==> config.mk <==
export PLATFORM = ihp-sg13g2
export DESIGN_NAME = aes_stim_gen
export DESIGN_NICKNAME = d
export VERILOG_FILES = /design/src/rtl/aes_stim_gen.sv
export SDC_FILE = /design/constraint.sdc
export NUM_CORES = 1
export LEC_CHECK = 0
export BUFFER_PORTS_ARGS = -buffer_cell sg13g2_buf_2
export CELL_PAD_IN_SITES_DETAIL_PLACEMENT = 1
export CELL_PAD_IN_SITES_GLOBAL_PLACEMENT = 2
export CORE_UTILIZATION = 32
export CTS_CLUSTER_DIAMETER = 30
export DETAILED_ROUTE_END_ITERATION = 10
export GPL_ROUTABILITY_DRIVEN = 1
export PLACE_DENSITY = 0.8
export REMOVE_ABC_BUFFERS = 1
export SYNTH_ARGS = -nofsm -noshare
export SYNTH_HDL_FRONTEND = slang
export SYNTH_SLANG_ARGS = --single-unit
export TNS_END_PERCENT = 10
==> constraint.sdc <==
create_clock -name clk -period 1.12 [get_ports clk]
set_input_delay 0.056 -clock clk [delete_from_list [all_inputs] [get_ports clk]]
set_output_delay 0.056 -clock clk [all_outputs]
set_load 0.02 [all_outputs]
==> src/rtl/aes_stim_gen.sv <==
// aes_stim_gen
// Stimulus sequencer for the AES-128 data generator. Pulls 128-bit words from
// the upstream LFSR to build (key, plaintext) pairs and offers them to the AES
// driver over a valid/ready handshake, for a programmed number of vectors.
// A one-cycle done pulse marks the end of each run.
//
// Ports:
//   clk, rst_n      clock / asynchronous active-low reset
//   start           run request, sampled only while idle
//   num_vec         vectors to send, latched on accepted start
//   key_hold        1 = reuse one key for the whole run, latched on start
//   abort           synchronous abort back to idle, highest priority
//   require         LFSR advance request (one word consumed per cycle high)
//   random128       LFSR output, next word visible the cycle after require
//   key, plaintext  current pair, registered
//   stim_valid      pair offered to the driver
//   stim_ready      driver accepts the pair when high with stim_valid
//   busy            high whenever not idle
//   done            one-cycle end-of-run pulse
//   sent_cnt        handshakes completed in the current or last run
module aes_stim_gen #(
  parameter int CNT_W = 16
) (
  input  logic             clk,
  input  logic             rst_n,
  input  logic             start,
  input  logic [CNT_W-1:0] num_vec,
  input  logic             key_hold,
  input  logic             abort,
  output logic             require,
  input  logic [127:0]     random128,
  output logic [127:0]     key,
  output logic [127:0]     plaintext,
  output logic             stim_valid,
  input  logic             stim_ready,
  output logic             busy,
  output logic             done,
  output logic [CNT_W-1:0] sent_cnt
);

  typedef enum logic [2:0] {
    IDLE    = 3'd0,
    GET_KEY = 3'd1,
    GET_PT  = 3'd2,
    SEND    = 3'd3,
    FIN     = 3'd4
  } state_t;

  state_t           state_q, state_d;
  logic [CNT_W-1:0] remaining_q;
  logic             key_hold_q;
  logic             handshake;
  logic             accept_start;

  // Outputs are gated by abort so an aborted fetch never consumes an LFSR
  // word and an aborted SEND cycle is never seen as a handshake.
  always_comb begin
    require      = 1'b0;
    stim_valid   = 1'b0;
    busy         = (state_q != IDLE);
    done         = 1'b0;
    accept_start = 1'b0;
    state_d      = state_q;
    case (state_q)
      IDLE: begin
        if (start) begin
          accept_start = !abort;
          state_d      = (num_vec == '0) ? FIN : GET_KEY;
        end
      end
      GET_KEY: begin
        require = !abort;
        state_d = GET_PT;
      end
      GET_PT: begin
        require = !abort;
        state_d = SEND;
      end
      SEND: begin
        stim_valid = !abort;
        if (stim_ready) begin
          if (remaining_q == CNT_W'(1)) state_d = FIN;
          else if (key_hold_q)           state_d = GET_PT;
          else                           state_d = GET_KEY;
        end
      end
      FIN: begin
        done    = !abort;
        state_d = IDLE;
      end
      default: state_d = IDLE;
    endcase
    if (abort) state_d = IDLE;
  end

  assign handshake = stim_valid && stim_ready;

  always_ff @(posedge clk or negedge rst_n) begin
    if (!rst_n) begin
      state_q     <= IDLE;
      remaining_q <= '0;
      key_hold_q  <= 1'b0;
      sent_cnt    <= '0;
      key         <= '0;
      plaintext   <= '0;
    end else begin
      state_q <= state_d;
      if (accept_start) begin
        remaining_q <= num_vec;
        key_hold_q  <= key_hold;
        sent_cnt    <= '0;
      end
      if (state_q == GET_KEY && !abort) key       <= random128;
      if (state_q == GET_PT  && !abort) plaintext <= random128;
      if (handshake) begin
        sent_cnt    <= sent_cnt + CNT_W'(1);
        remaining_q <= remaining_q - CNT_W'(1);
      end
    end
  end

endmodule

==> Yosys cells after proc, flatten, opt, wreduce, memory -nomap -nowiden <==
Index checks and enable logic that the tools add are counted.
{ "word_totals": {"wordCells": 41, "ramBits": 0, "input_bits": 150, "latchBits": 0, "out_inout_bits": 276, "rom_bits": 0, "mem_count": 0, "ff_bits": 292} }
{ "classes": {"muxes": 16, "shift": 0, "n_addsub": 2, "bitwise": 0, "n_lt_le_gt_ge": 0, "div_mod_pow": 0, "multipliers": 0, "n_eq_ne": 7, "reduce_logical": 10} }
{ "ops": {"columns": ["operator", "count"], "rows": [
  ["$mux 16", 4],
  ["$add 16x1->16 const B", 1],
  ["$eq 16x1->1 const B", 1],
  ["$logic_not 16->1", 1],
  ["$sub 16x1->16 const B", 1],
  ["$mux 3", 5],
  ["$pmux 3 s4", 1],
  ["$eq 3x2->1 const B", 2],
  ["$ne 3x3->1 const B", 2],
  ["$mux 1", 5],
  ["$eq 3x1->1 const B", 1],
  ["$eq 3x3->1 const B", 1],
  ["$logic_and 1x1->1", 3],
  ["$logic_not 3->1", 1],
  ["$reduce_bool 3->1", 1],
  ["$mux 2", 1],
  ["$reduce_and 2->1", 1],
  ["$reduce_bool 2->1", 1],
  ["$reduce_or 2->1", 1],
  ["$logic_not 1->1", 1]
]} }

==> Depth between registers and ports, before layout <==
Gate-level depths: netlist of run 1.
{ "logic_depth": {"word_depth": 5, "depth_mapped": 9, "ltp_nobuf": 5} }

==> Worst setup path before layout of run 1 <==
No wires, ideal clock.
{ "synth_path": {"kind": "register -> register", "start": "reg sent_cnt[0]", "end": "reg sent_cnt[15]", "setup_ns": 0.118, "path_slack_ns": -0.205, "required_ns": 1.002, "period_less_slack_ns": 1.325, "path_stages_with_launch": 10, "t_arrival_ns": 1.207, "cell_sequence": "dfrbpq_1 buf_8 and4_1 buf_2 and2_2 buf_8 and4_1 buf_8 nand3_1 mux2_1"} }
{ "synth_via": {"elab_chain_cells": 2} }
{ "synth_lines": {"columns": ["element", "line_no", "source"], "rows": [
  ["from (decl)", "38", "output logic [CNT_W-1:0] sent_cnt"],
  ["from (signal assigned)", "116", "sent_cnt <= sent_cnt + CNT_W'(1);"],
  ["$add 16x1->16", "116", null],
  ["$mux 16", "115", "if (handshake) begin"]
]} }
Every way passes these cells.
A chain may end at the register's enable or synchronous reset.

==> Worst setup path in the final report of run 1 <==
{ "layout_path": {"start": "reg state_q[2]", "end": "out require"} }
{ "layout_via": {"elab_chain_cells": 3, "word_cells_on_any_way": 4, "cone_classes": "eq/ne (2); mux (1); reduce/logical (1)"} }
{ "layout_lines": {"columns": ["element", "line_no", "source"], "rows": [
  ["from (decl)", "49", "state_t state_q, state_d;"],
  ["from (signal assigned)", "107", "state_q <= state_d;"],
  ["$eq 3x1->1 / $eq 3x2->1 (equally long branches)", "64", "case (state_q)"],
  ["$reduce_or 2->1 (no line) *", null, null],
  ["$mux 1 *", null, null],
  ["to (decl)", "30", "output logic require,"]
]} }
Mark *: on every way between the ends. The rest lies on a longest branch, timed or not.

==> results of run 1 <==
==> where the power goes <==
part           switching [uW]  internal (uW)
clock network            5320          15500
logic                    6190           5560
registers                2020          20600
==> stage by stage <==
stage,setup slack [ns],std cells,cell area [um^2],util,TNS (ns)
4_1_cts,-0.212,1670,35200,0.540,-9.35
3_5_place_dp,-0.0439,1325,26500,0.406,-0.610
2_1_floorplan,-3.86,736,20700,-,-705.95
3_3_place_gp,-0.00336,1325,26500,0.406,-0.00562
6_report,-0.169,1670,35400,0.543,-4.39
5_1_grt,-0.278,1670,35400,0.543,-15.29
==> metal layers <==
layer / vias up / global-route usage
Metal1: 4760 / -
Metal2: 4711 / 0.251
Metal3: 109 / 0.145
Metal4: 2 / 0.00200
Metal5: - / 0
==> cells in the final DEF (no fill, tap or decap), types with 2 or more instances in the layout <==
master and n:
or2_1 3, mux2_1 260, dfrbpq_1 290, buf_1 83, or3_1 2, nand3_1 14, and2_1 3, or4_1 3
and4_1 2, a21oi_1 22, xor2_1 3, nand4_1 5, dfrbpq_2 2, a221oi_1 4, nand3b_1 3, nor2_1 17
nor2_2 5, inv_1 34, and3_1 4, nor4_2 5, buf_2 459, inv_4 5, o21ai_1 22, buf_8 57
nand2_1 17, nor3_1 5, nor4_1 5, nor3_2 2, buf_4 21, buf_16 119, and2_2 2, a22oi_1 5
nand2_2 5, inv_2 21, dlygate4sd3_1 149, nand2b_1 7
==> layout make-up <==
cell class	instances	area, um^2	area share
clock buffers	125	5390	0.152
clock inverters	46	316	0.00892
inverters	14	76.2	0.00215
multi-input cells	430	6440	0.182
flip-flops and latches	292	14300	0.404
repair buffers	763	8860	0.250
==> cell families after synthesis <==
group / count (synthesis)
buf+inv: 62
flops: 292
mux: 260
simple gates: 113
xor+xnor: 3
compound gates: 54
==> worst min-delay path: stages <==
cell and delay (ns):
buf_2 0.07, nor2_2 0.06, nand2_2 0.03, buf_1 0.07
a21oi_1 0.04, a21oi_1 0.05, o21ai_1 0.04
==> path summary, 6_finish.rpt <==
check / start / endpoint / slack [ns] / cells past startpoint
hold / removal: abort / state_q[0] / 0.05 / 7
min in group asynchronous: rst_n / key[126] / 0.32 / 2
setup / recovery: state_q[2] / require / -0.17 / 8
hold reg to reg: remaining_q[14] / remaining_q[14] / 0.30 / 2
setup reg to reg: state_q[2] / key[84] / -0.10 / 10
max in group asynchronous: rst_n / plaintext[89] / 0.33 / 4
==> registers in the layout, indices dropped and copies added, names as in the netlist <==
signal,flops
sent_cnt,16
key_hold_q,1
key,128
remaining_q,16
state_q,3
plaintext,128
==> timing repair <==
item / CTS / global route
cloned: 0 / 0
gates resized for setup: 50 / 32
hold endpoints to repair: 277 / 0
pin swaps: 9 / 9
hold buffers: 149 / 0
setup buffers: 27 / 2
setup endpoints to repair: 79 / 252
==> results.json, run 1 <==
{
  "synth.avg_cell_area_um2": 27.1,
  "tightest_slew_ns": 0.251,
  "yosysWarnings": 1,
  "rows": 67,
  "grt_max_degree": 17,
  "drt-vias-per-instance": 5.74,
  "rsz0062_at_grt": "true",
  "finalHoldViolCount": 0,
  "cts-buffers-inserted": 100,
  "ant_nets": 0,
  "start_kind": "flop",
  "synth_simple_gate_area_share": 0.0510,
  "port_buffers": 425,
  "maxSlewViolCount": 0,
  "syn_inst": 784,
  "drive_above_1_share": 0.423,
  "antenna_cells": 0,
  "maxSlewHeadroom": 0.900,
  "grt_pass1_vias": 10700,
  "drc_errors": 0,
  "cts_root_buf": "buf_8",
  "taps": 0,
  "cap_violations": 0,
  "synthDistinctLibCells": 33,
  "path_delay_family": "simple AND/OR/NAND/NOR gates",
  "power.density_mw_per_mm2": 1560,
  "core_area_mm2": 0.0652,
  "total_power_uw": 55200,
  "fillers": 3758,
  "arrival_ns": 1.23,
  "cts_tree": "done",
  "ys_seq_elements": 292,
  "synth_xor_area_frac": 0.00205,
  "drt-initial-drc-count": 540,
  "wl_metal2_mm": 36.5,
  "hold_ws_ns": 0.0527,
  "netlist_area_mm2": 0.0212,
  "yosysTopAreaCellShare": 0.673,
  "max_freq_mhz": 776,
  "synth_compound_area_frac": 0.0247,
  "crit_slowest_cell": "dfrbpq_1",
  "syn_to_final_growth_pct": 66.6,
  "synth_comb_area_leader": "multiplexers",
  "dieArea_mm2": 0.0856,
  "dpl.hpwl_mm": 43.7,
  "place_congestion": 0.577,
  "yosysMostFrequentCell": "dfrbpq_1",
  "layout.nets": 1751,
  "cp_max_fo": 3,
  "synth.top_cells.by_area": "dfrbpq_1, mux2_1, buf_2, a21oi_1, o21ai_1",
  "synth_area_leader_cell": "dfrbpq_1",
  "endpoint_kind": "output pin",
  "firstDrtPassIters": 4,
  "route.metal4.wl_um": 969,
  "h-tree-depth": 4,
  "clk_latency_ns": 0.41,
  "muxShareOfSynthArea": 0.222,
  "criticalPathCategory": "flop to output pin",
  "crit_chain": "nor2_2 > nand2_2 > or2_1 > buf_8 > buf_16 > buf_16 > nand2_2 > buf_8",
  "cts_num_sinks": 292,
  "clock_skew_ns": 0.0129,
  "layout_min_cycle_time_ns": 1.29,
  "setup_ws_ns": -0.169,
  "start_util": 0.326,
  "grt_pass1_wl_mm": 93.1,
  "synth_top_flop_cell": "dfrbpq_1",
  "post-route-period-util": 1.15,
  "wl_mm": 64.6,
  "grt_util_all_layers": 0.0967,
  "ir_worst_vdd_v": 0.0444,
  "drv_fanout": 1,
  "wl_metal3_mm": 27.1,
  "antenna_found_initial": 0,
  "wl_per_cell_um": 38.7,
  "grt.overflow.total": 0,
  "slowest_delay_ns": 0.18,
  "outcome": "finished, violations left",
  "vias": 9582,
  "hold_path_class": "input port to flop",
  "ios": 426,
  "ys_seq_area_frac": 0.673,
  "die_w_um": 293,
  "violations": "max-fanout violations, negative setup slack",
  "leakage_uw": 2.12,
  "worstPathRequired_ns": 1.06,
  "setup_viol": 118,
  "clk_pin_slew_ns": 0.02,
  "clockBufferDepth": 3,
  "netlist_top_cells_count": "dfrbpq_1, mux2_1, buf_2",
  "cp_num_buf_inv": 4,
  "die_height_um": 293
}
No activity file was read; power rests on OpenSTA's default activity.
==> run 2, diff against run 1 <==
==> constraint.sdc (replaced) <==
create_clock -name clk -period 1.12 [get_ports clk]
set_input_delay 0.168 -clock clk [delete_from_list [all_inputs] [get_ports clk]]
set_output_delay 0.168 -clock clk [all_outputs]
set_load 0.02 [all_outputs]
==> results.json, run 2 (same netlist as run 1, synthesis figures left out) <==
{
  "cts-buffers-inserted": 100,
  "rows": 67,
  "finalHoldViolCount": 0,
  "placed_cell_area_mm2": 0.0266,
  "layout.nets": 1773,
  "startpoint": "state_q[2]",
  "drv_fanout": 1,
  "cap_violations": 0,
  "maxSlewViolCount": 0,
  "clockBufferDepth": 3,
  "dpl.hpwl_mm": 44.4,
  "leakage_uw": 2.11,
  "port_buffers": 425,
  "h-tree-depth": 4,
  "reg2reg_to": "state_q[0]",
  "final_cell_mix": "buf_2, dfrbpq_1, mux2_1, dlygate4sd3_1, buf_16",
  "cp_max_fo": 4,
  "die_height_um": 293,
  "post-route-period-util": 1.31,
  "layout_min_cycle_time_ns": 1.46,
  "rr_worst_depth": 17,
  "core_area_mm2": 0.0652,
  "start_util": 0.326,
  "reg2reg_setup_slack_ns": -0.33,
  "criticalPathCategory": "flop to output pin",
  "arrival_ns": 1.29,
  "dieArea_mm2": 0.0856,
  "ios": 426,
  "fin_area_mm2": 0.0355,
  "cts_tree": "done",
  "cts_num_sinks": 292,
  "tightest_slew_ns": 0.272,
  "clk_latency_ns": 0.41,
  "maxSlewHeadroom": 0.892,
  "wl_metal3_mm": 27.7,
  "ir_worst_vdd_v": 0.0178,
  "place_congestion": 0.576,
  "clock_skew_ns": 0.0122,
  "endpoint_kind": "output pin",
  "setup_ws_ns": -0.342,
  "drt-vias-per-instance": 5.87,
  "rsz0062_at_grt": "true",
  "worstPathRequired_ns": 0.95,
  "drc_errors": 0,
  "antenna_cells": 0,
  "power.density_mw_per_mm2": 1570,
  "slowest_delay_ns": 0.18,
  "hold_path_class": "input port to flop",
  "reg_top3": "key x128, plaintext x128",
  "route.metal4.wl_mm": 1.52,
  "die_w_um": 293,
  "wl_mm": 68.1,
  "crit_path_end": "require",
  "hold_ws_ns": 0.0436,
  "grt_max_degree": 17,
  "grt_util_all_layers": 0.101,
  "outcome": "finished, violations left",
  "cp_num_buf_inv": 4,
  "wl_metal2_mm": 38.9,
  "crit_slowest_cell": "dfrbpq_2",
  "max_freq_mhz": 684,
  "ant_nets": 0,
  "start_kind": "flop",
  "vias": 9922,
  "wl_per_cell_um": 40.3,
  "syn_to_final_growth_pct": 66.9,
  "drive_above_1_share": 0.422,
  "grt_pass1_vias": 10800,
  "taps": 0,
  "antenna_found_initial": 0,
  "final_common_cell": "buf_2",
  "cts_root_buf": "buf_8",
  "total_power_uw": 55700,
  "grt_pass1_wl_mm": 96.1,
  "firstDrtPassIters": 5,
  "drt-initial-drc-count": 527,
  "violations": "max-fanout violations, negative setup slack",
  "path_delay_family": "simple AND/OR/NAND/NOR gates",
  "grt.overflow.total": 0,
  "critical_path_depth": 8,
  "setup_viol": 275,
  "clk_pin_slew_ns": 0.02,
  "reg2reg_from": "state_q[2]",
  "crit_chain": "nor2_2 > nand2_2 > buf_1 > or2_2 > buf_8 > buf_16 > nand2_2 > buf_8"
}
==> run 2: cell count changes in the layout (fill, tap and decap cells not counted), moves of 2 or more <==
cell / delta
dlygate4sd3_1: -5
buf_1: +20
a21oi_2: +3
buf_16: +2
inv_2: -4
inv_1: +3
a21oi_1: -3
buf_4: +11
buf_8: -14
inv_4: -2
buf_2: +9
==> run 2: cell type report <==
cell class | count | area, um^2
inverters | 14 | 76.2
clock buffers | 126 | 5500
flip-flops and latches | 292 | 14300
fillers | 3772 | 29700
repair buffers | 785 | 8810
clock inverters | 43 | 281
multi-input cells | 430 | 6470
==> run 2: report_power, final <==
| part | switching [uW] | internal (uW) | total, uW |
|---|---|---|---|
| clock network | 5390 | 15800 | 21200 |
| logic | 6290 | 5520 | 11800 |
| registers | 2090 | 20600 | 22700 |
| total | 13800 | 41900 | 55700 |
==> run 2: worst reg2reg max path, stage by stage (launching register included) <==
cell and delay, ns:
dfrbpq_2 0.18, nor2_2 0.10, nand2_2 0.07, buf_1 0.08
buf_1 0.07, buf_1 0.06, buf_1 0.07, buf_2 0.08
buf_2 0.08, buf_1 0.06, buf_1 0.06, buf_1 0.06
buf_1 0.06, buf_1 0.06, buf_1 0.07, a21oi_2 0.07
a21oi_2 0.04, o21ai_1 0.04
==> run 2: per-stage QoR <==
stage	util	setup WS, ns	setup TNS, ns	instances
2_1_floorplan	-	-3.97	-706.06	736
3_3_place_gp	0.408	-0.143	-14.54	1345
3_5_place_dp	0.408	-0.146	-19.60	1348
4_1_cts	0.538	-0.286	-9.50	1681
5_1_grt	0.544	-0.423	-42.35	1690
6_report	0.544	-0.342	-26.69	1690
==> run 2: worst min-delay path by stage <==
stage	startpoint	end	slack [ns]	cells past startpoint
floorplan	rst_n	key[0]	0.27	0
global placement	remaining_q[14]	remaining_q[14]	0.29	2
detailed placement	key_hold_q	state_q[1]	0.31	2
CTS	start	remaining_q[9]	0.003	3
global route	num_vec[15]	remaining_q[15]	0.04	4
finish	start	remaining_q[9]	0.04	3
==> run 2: repair_timing <==
| action | 4_1_cts | 5_1_grt |
|---|---|---|
| setup endpoints to repair | 257 | 238 |
| endpoints found under the hold margin | 271 | 0 |
| setup buffers | 21 | 11 |
| pin swaps | 7 | 13 |
| hold buffers | 144 | 0 |
| resized for setup | 32 | 57 |
==> run 2: routing by layer <==
layer   track usage  share of wire
Metal2        0.260           0.57
Metal3        0.149           0.41
Metal4      0.00544          0.022
Metal5            0              0
==> run 3, diff against run 2 <==
--- a/config.mk
+++ b/config.mk
@@ -5,14 +5,15 @@
 export SDC_FILE = /design/constraint.sdc
 export NUM_CORES = 1
 export LEC_CHECK = 0
+export ABC_AREA = 1
 export BUFFER_PORTS_ARGS = -buffer_cell sg13g2_buf_2
 export CELL_PAD_IN_SITES_DETAIL_PLACEMENT = 1
 export CELL_PAD_IN_SITES_GLOBAL_PLACEMENT = 2
-export CORE_UTILIZATION = 32
+export CORE_UTILIZATION = 30
 export CTS_CLUSTER_DIAMETER = 30
 export DETAILED_ROUTE_END_ITERATION = 10
 export GPL_ROUTABILITY_DRIVEN = 1
-export PLACE_DENSITY = 0.8
+export PLACE_DENSITY = 0.82
 export REMOVE_ABC_BUFFERS = 1
 export SYNTH_ARGS = -nofsm -noshare
 export SYNTH_HDL_FRONTEND = slang
==> results.json, run 3 <==
{
  "layout_min_cycle_time_ns": 1.29,
  "worstPathRequired_ns": 1.40,
  "yosysWarnings": 1,
  "syn_inst": 1207,
  "die_w_um": 302,
  "core_area_mm2": 0.0706,
  "wl_per_cell_um": 32.2,
  "drv_fanout": 1,
  "ir_worst_vdd_v": 0.0219,
  "die_height_um": 302,
  "synthDistinctLibCells": 27,
  "final_common_cell": "buf_2",
  "crit_chain": "nand2_2 > nor3_2 > nand4_1 > nor3_2 > nand4_1 > buf_2 > nor3_2 > nand4_1 > nand2_1",
  "cp_num_buf_inv": 1,
  "ys_seq_elements": 292,
  "wl_metal3_mm": 28.3,
  "vias": 11700,
  "wl_mm": 68.5,
  "cts_root_buf": "buf_8",
  "hold_depth": 3,
  "clock_skew_ns": 0.00769,
  "antenna_cells": 0,
  "synth.avg_cell_area_um2": 17.8,
  "rows": 70,
  "final_cell_mix": "buf_2, dfrbpq_1, nand2_1, o21ai_1, inv_1",
  "route.metal4.wl_mm": 1.03,
  "rr_worst_depth": 9,
  "criticalPathCategory": "flop to flop",
  "arrival_ns": 1.58,
  "dpl.hpwl_mm": 48.2,
  "grt_pass1_vias": 12500,
  "setup_tns_ns": -1.86,
  "cp_max_fo": 3,
  "setup_ws_ns": -0.174,
  "wl_metal2_mm": 39.2,
  "clk_pin_slew_ns": 0.02,
  "cap_violations": 0,
  "endpoint_kind": "flop",
  "crit_slowest_cell": "nand4_1",
  "syn_to_final_growth_pct": 67.1,
  "grt.overflow.total": 0,
  "clk_latency_ns": 0.41,
  "synth_area_leader_cell": "dfrbpq_1",
  "reg_top3": "key x128, plaintext x128",
  "netlist_top_cells_count": "nand2_1, dfrbpq_1, o21ai_1",
  "ios": 426,
  "taps": 0,
  "dieArea_mm2": 0.0915,
  "port_buffers": 425,
  "final_util": 0.508,
  "path_delay_family": "simple AND/OR/NAND/NOR gates",
  "violations": "max-fanout violations, negative setup slack",
  "place_congestion": 0.600,
  "ys_seq_area_frac": 0.667,
  "drive_above_1_share": 0.357,
  "start_kind": "flop",
  "tightest_slew_ns": 0.257,
  "leakage_uw": 2.33,
  "max_freq_mhz": 773,
  "grt_util_all_layers": 0.0953,
  "drt-initial-drc-count": 557,
  "firstDrtPassIters": 4,
  "cts_tree": "done",
  "rsz0062_at_grt": "true",
  "setup_viol": 44,
  "finalHoldViolCount": 0,
  "reg2reg_to": "sent_cnt[15]",
  "h-tree-depth": 4,
  "outcome": "finished, violations left",
  "yosysMostFrequentCell": "nand2_1",
  "slowest_delay_ns": 0.19,
  "synth.top_cells.by_area": "dfrbpq_1, o21ai_1, nand2_1, inv_1, buf_1",
  "grt_max_degree": 17,
  "drc_errors": 0,
  "maxSlewHeadroom": 0.897,
  "drt-vias-per-instance": 5.49,
  "layout.nets": 2211,
  "hold_path_class": "input port to flop",
  "yosysTopAreaCellShare": 0.667,
  "power.density_mw_per_mm2": 1540,
  "reg2reg_from": "sent_cnt[0]",
  "netlist_area_mm2": 0.0215,
  "cts-buffers-inserted": 105,
  "critical_path_depth": 9,
  "clockBufferDepth": 3,
  "whs_endpoint": "remaining_q[4]",
  "maxSlewViolCount": 0,
  "post-route-period-util": 1.16,
  "reg2reg_setup_slack_ns": -0.17,
  "min-delay-start": "num_vec[4]",
  "antenna_found_initial": 0,
  "start_util": 0.304,
  "synth_top_flop_cell": "dfrbpq_1",
  "grt_pass1_wl_mm": 101,
  "topRoutingLayerUsed": "Metal4",
  "cts_num_sinks": 292,
  "ant_nets": 0
}
[run 3: cell count changes in the layout (fill, tap and decap cells not counted), moves of 8 or more]
cell	previous run	this run
buf_1	103	118
buf_2	468	477
inv_1	37	171
inv_2	17	35
mux2_1	259	0
nand2_1	17	284
nand2_2	5	13
nor2_2	5	19
o21ai_1	22	277
[run 3: area by class of cell]
class	instances	area, um^2
Clock inverter	54	372
Clock buffer	122	5340
Timing Repair Buffer	812	9000
Multi-Input combinational cell	691	5940
Inverter	159	889
Fill cell	4548	34800
Sequential cell	292	14300
[run 3: metrics by stage]
stage / cells / total power [uW] / hold WS (ns) / instance area [um^2] / worst slack (ns)
6_report: 2130 / 55400 / 0.0407 / 35900 / -0.174
2_1_floorplan: 1142 / 27800 / 0.265 / 21000 / -3.38
4_1_cts: 2118 / 54900 / 0.0103 / 35400 / -0.170
3_3_place_gp: 1789 / 33200 / 0.277 / 27200 / -0.127
3_5_place_dp: 1793 / 33600 / 0.280 / 27200 / -0.205
5_1_grt: 2130 / 57300 / 0.0255 / 35900 / -0.293
[run 3: kinds of logic after synthesis]
kind of cell | share of synthesized area
xor gates and xnor gates | 0.00338
buffers and inverters | 0.0627
and+or+nand+nor | 0.134
DFF | 0.667
AOI/OAI and AO/OA | 0.134
[run 3: how the worst max path moves through the flow]
stage	start	end	slack [ns]
floorplan	state_q[0]	state_q[1]	-3.38
global placement	remaining_q[4]	remaining_q[13]	-0.13
detailed placement	sent_cnt[2]	sent_cnt[15]	-0.21
CTS	state_q[2]	require	-0.17
global route	sent_cnt[0]	sent_cnt[15]	-0.29
finish	sent_cnt[0]	sent_cnt[15]	-0.17
[run 3: where the power goes]
group | internal, uW | switching, uW
logic | 4900 | 7460
registers | 20400 | 1840
clock network | 15400 | 5400
total | 40700 | 14700
[run 3: tightest hold or removal path, cell delays in order]
cell     delay, ns
buf_2         0.07
o21ai_1       0.09
a22oi_1       0.07
[run 3: per-layer routing]
layer | GRT usage | up-vias
Metal5 | 0 | -
Metal3 | 0.142 | 154
Metal2 | 0.248 | 5634
Metal4 | 0.00208 | 0
Metal1 | - | 5916
[run 3: timing repair]
action	in CTS	in global routing
endpoints found under the setup margin	43	155
endpoints found under the hold margin	271	0
pin swaps	4	9
hold buffers	143	0
resized for setup	27	72
setup buffers	6	14
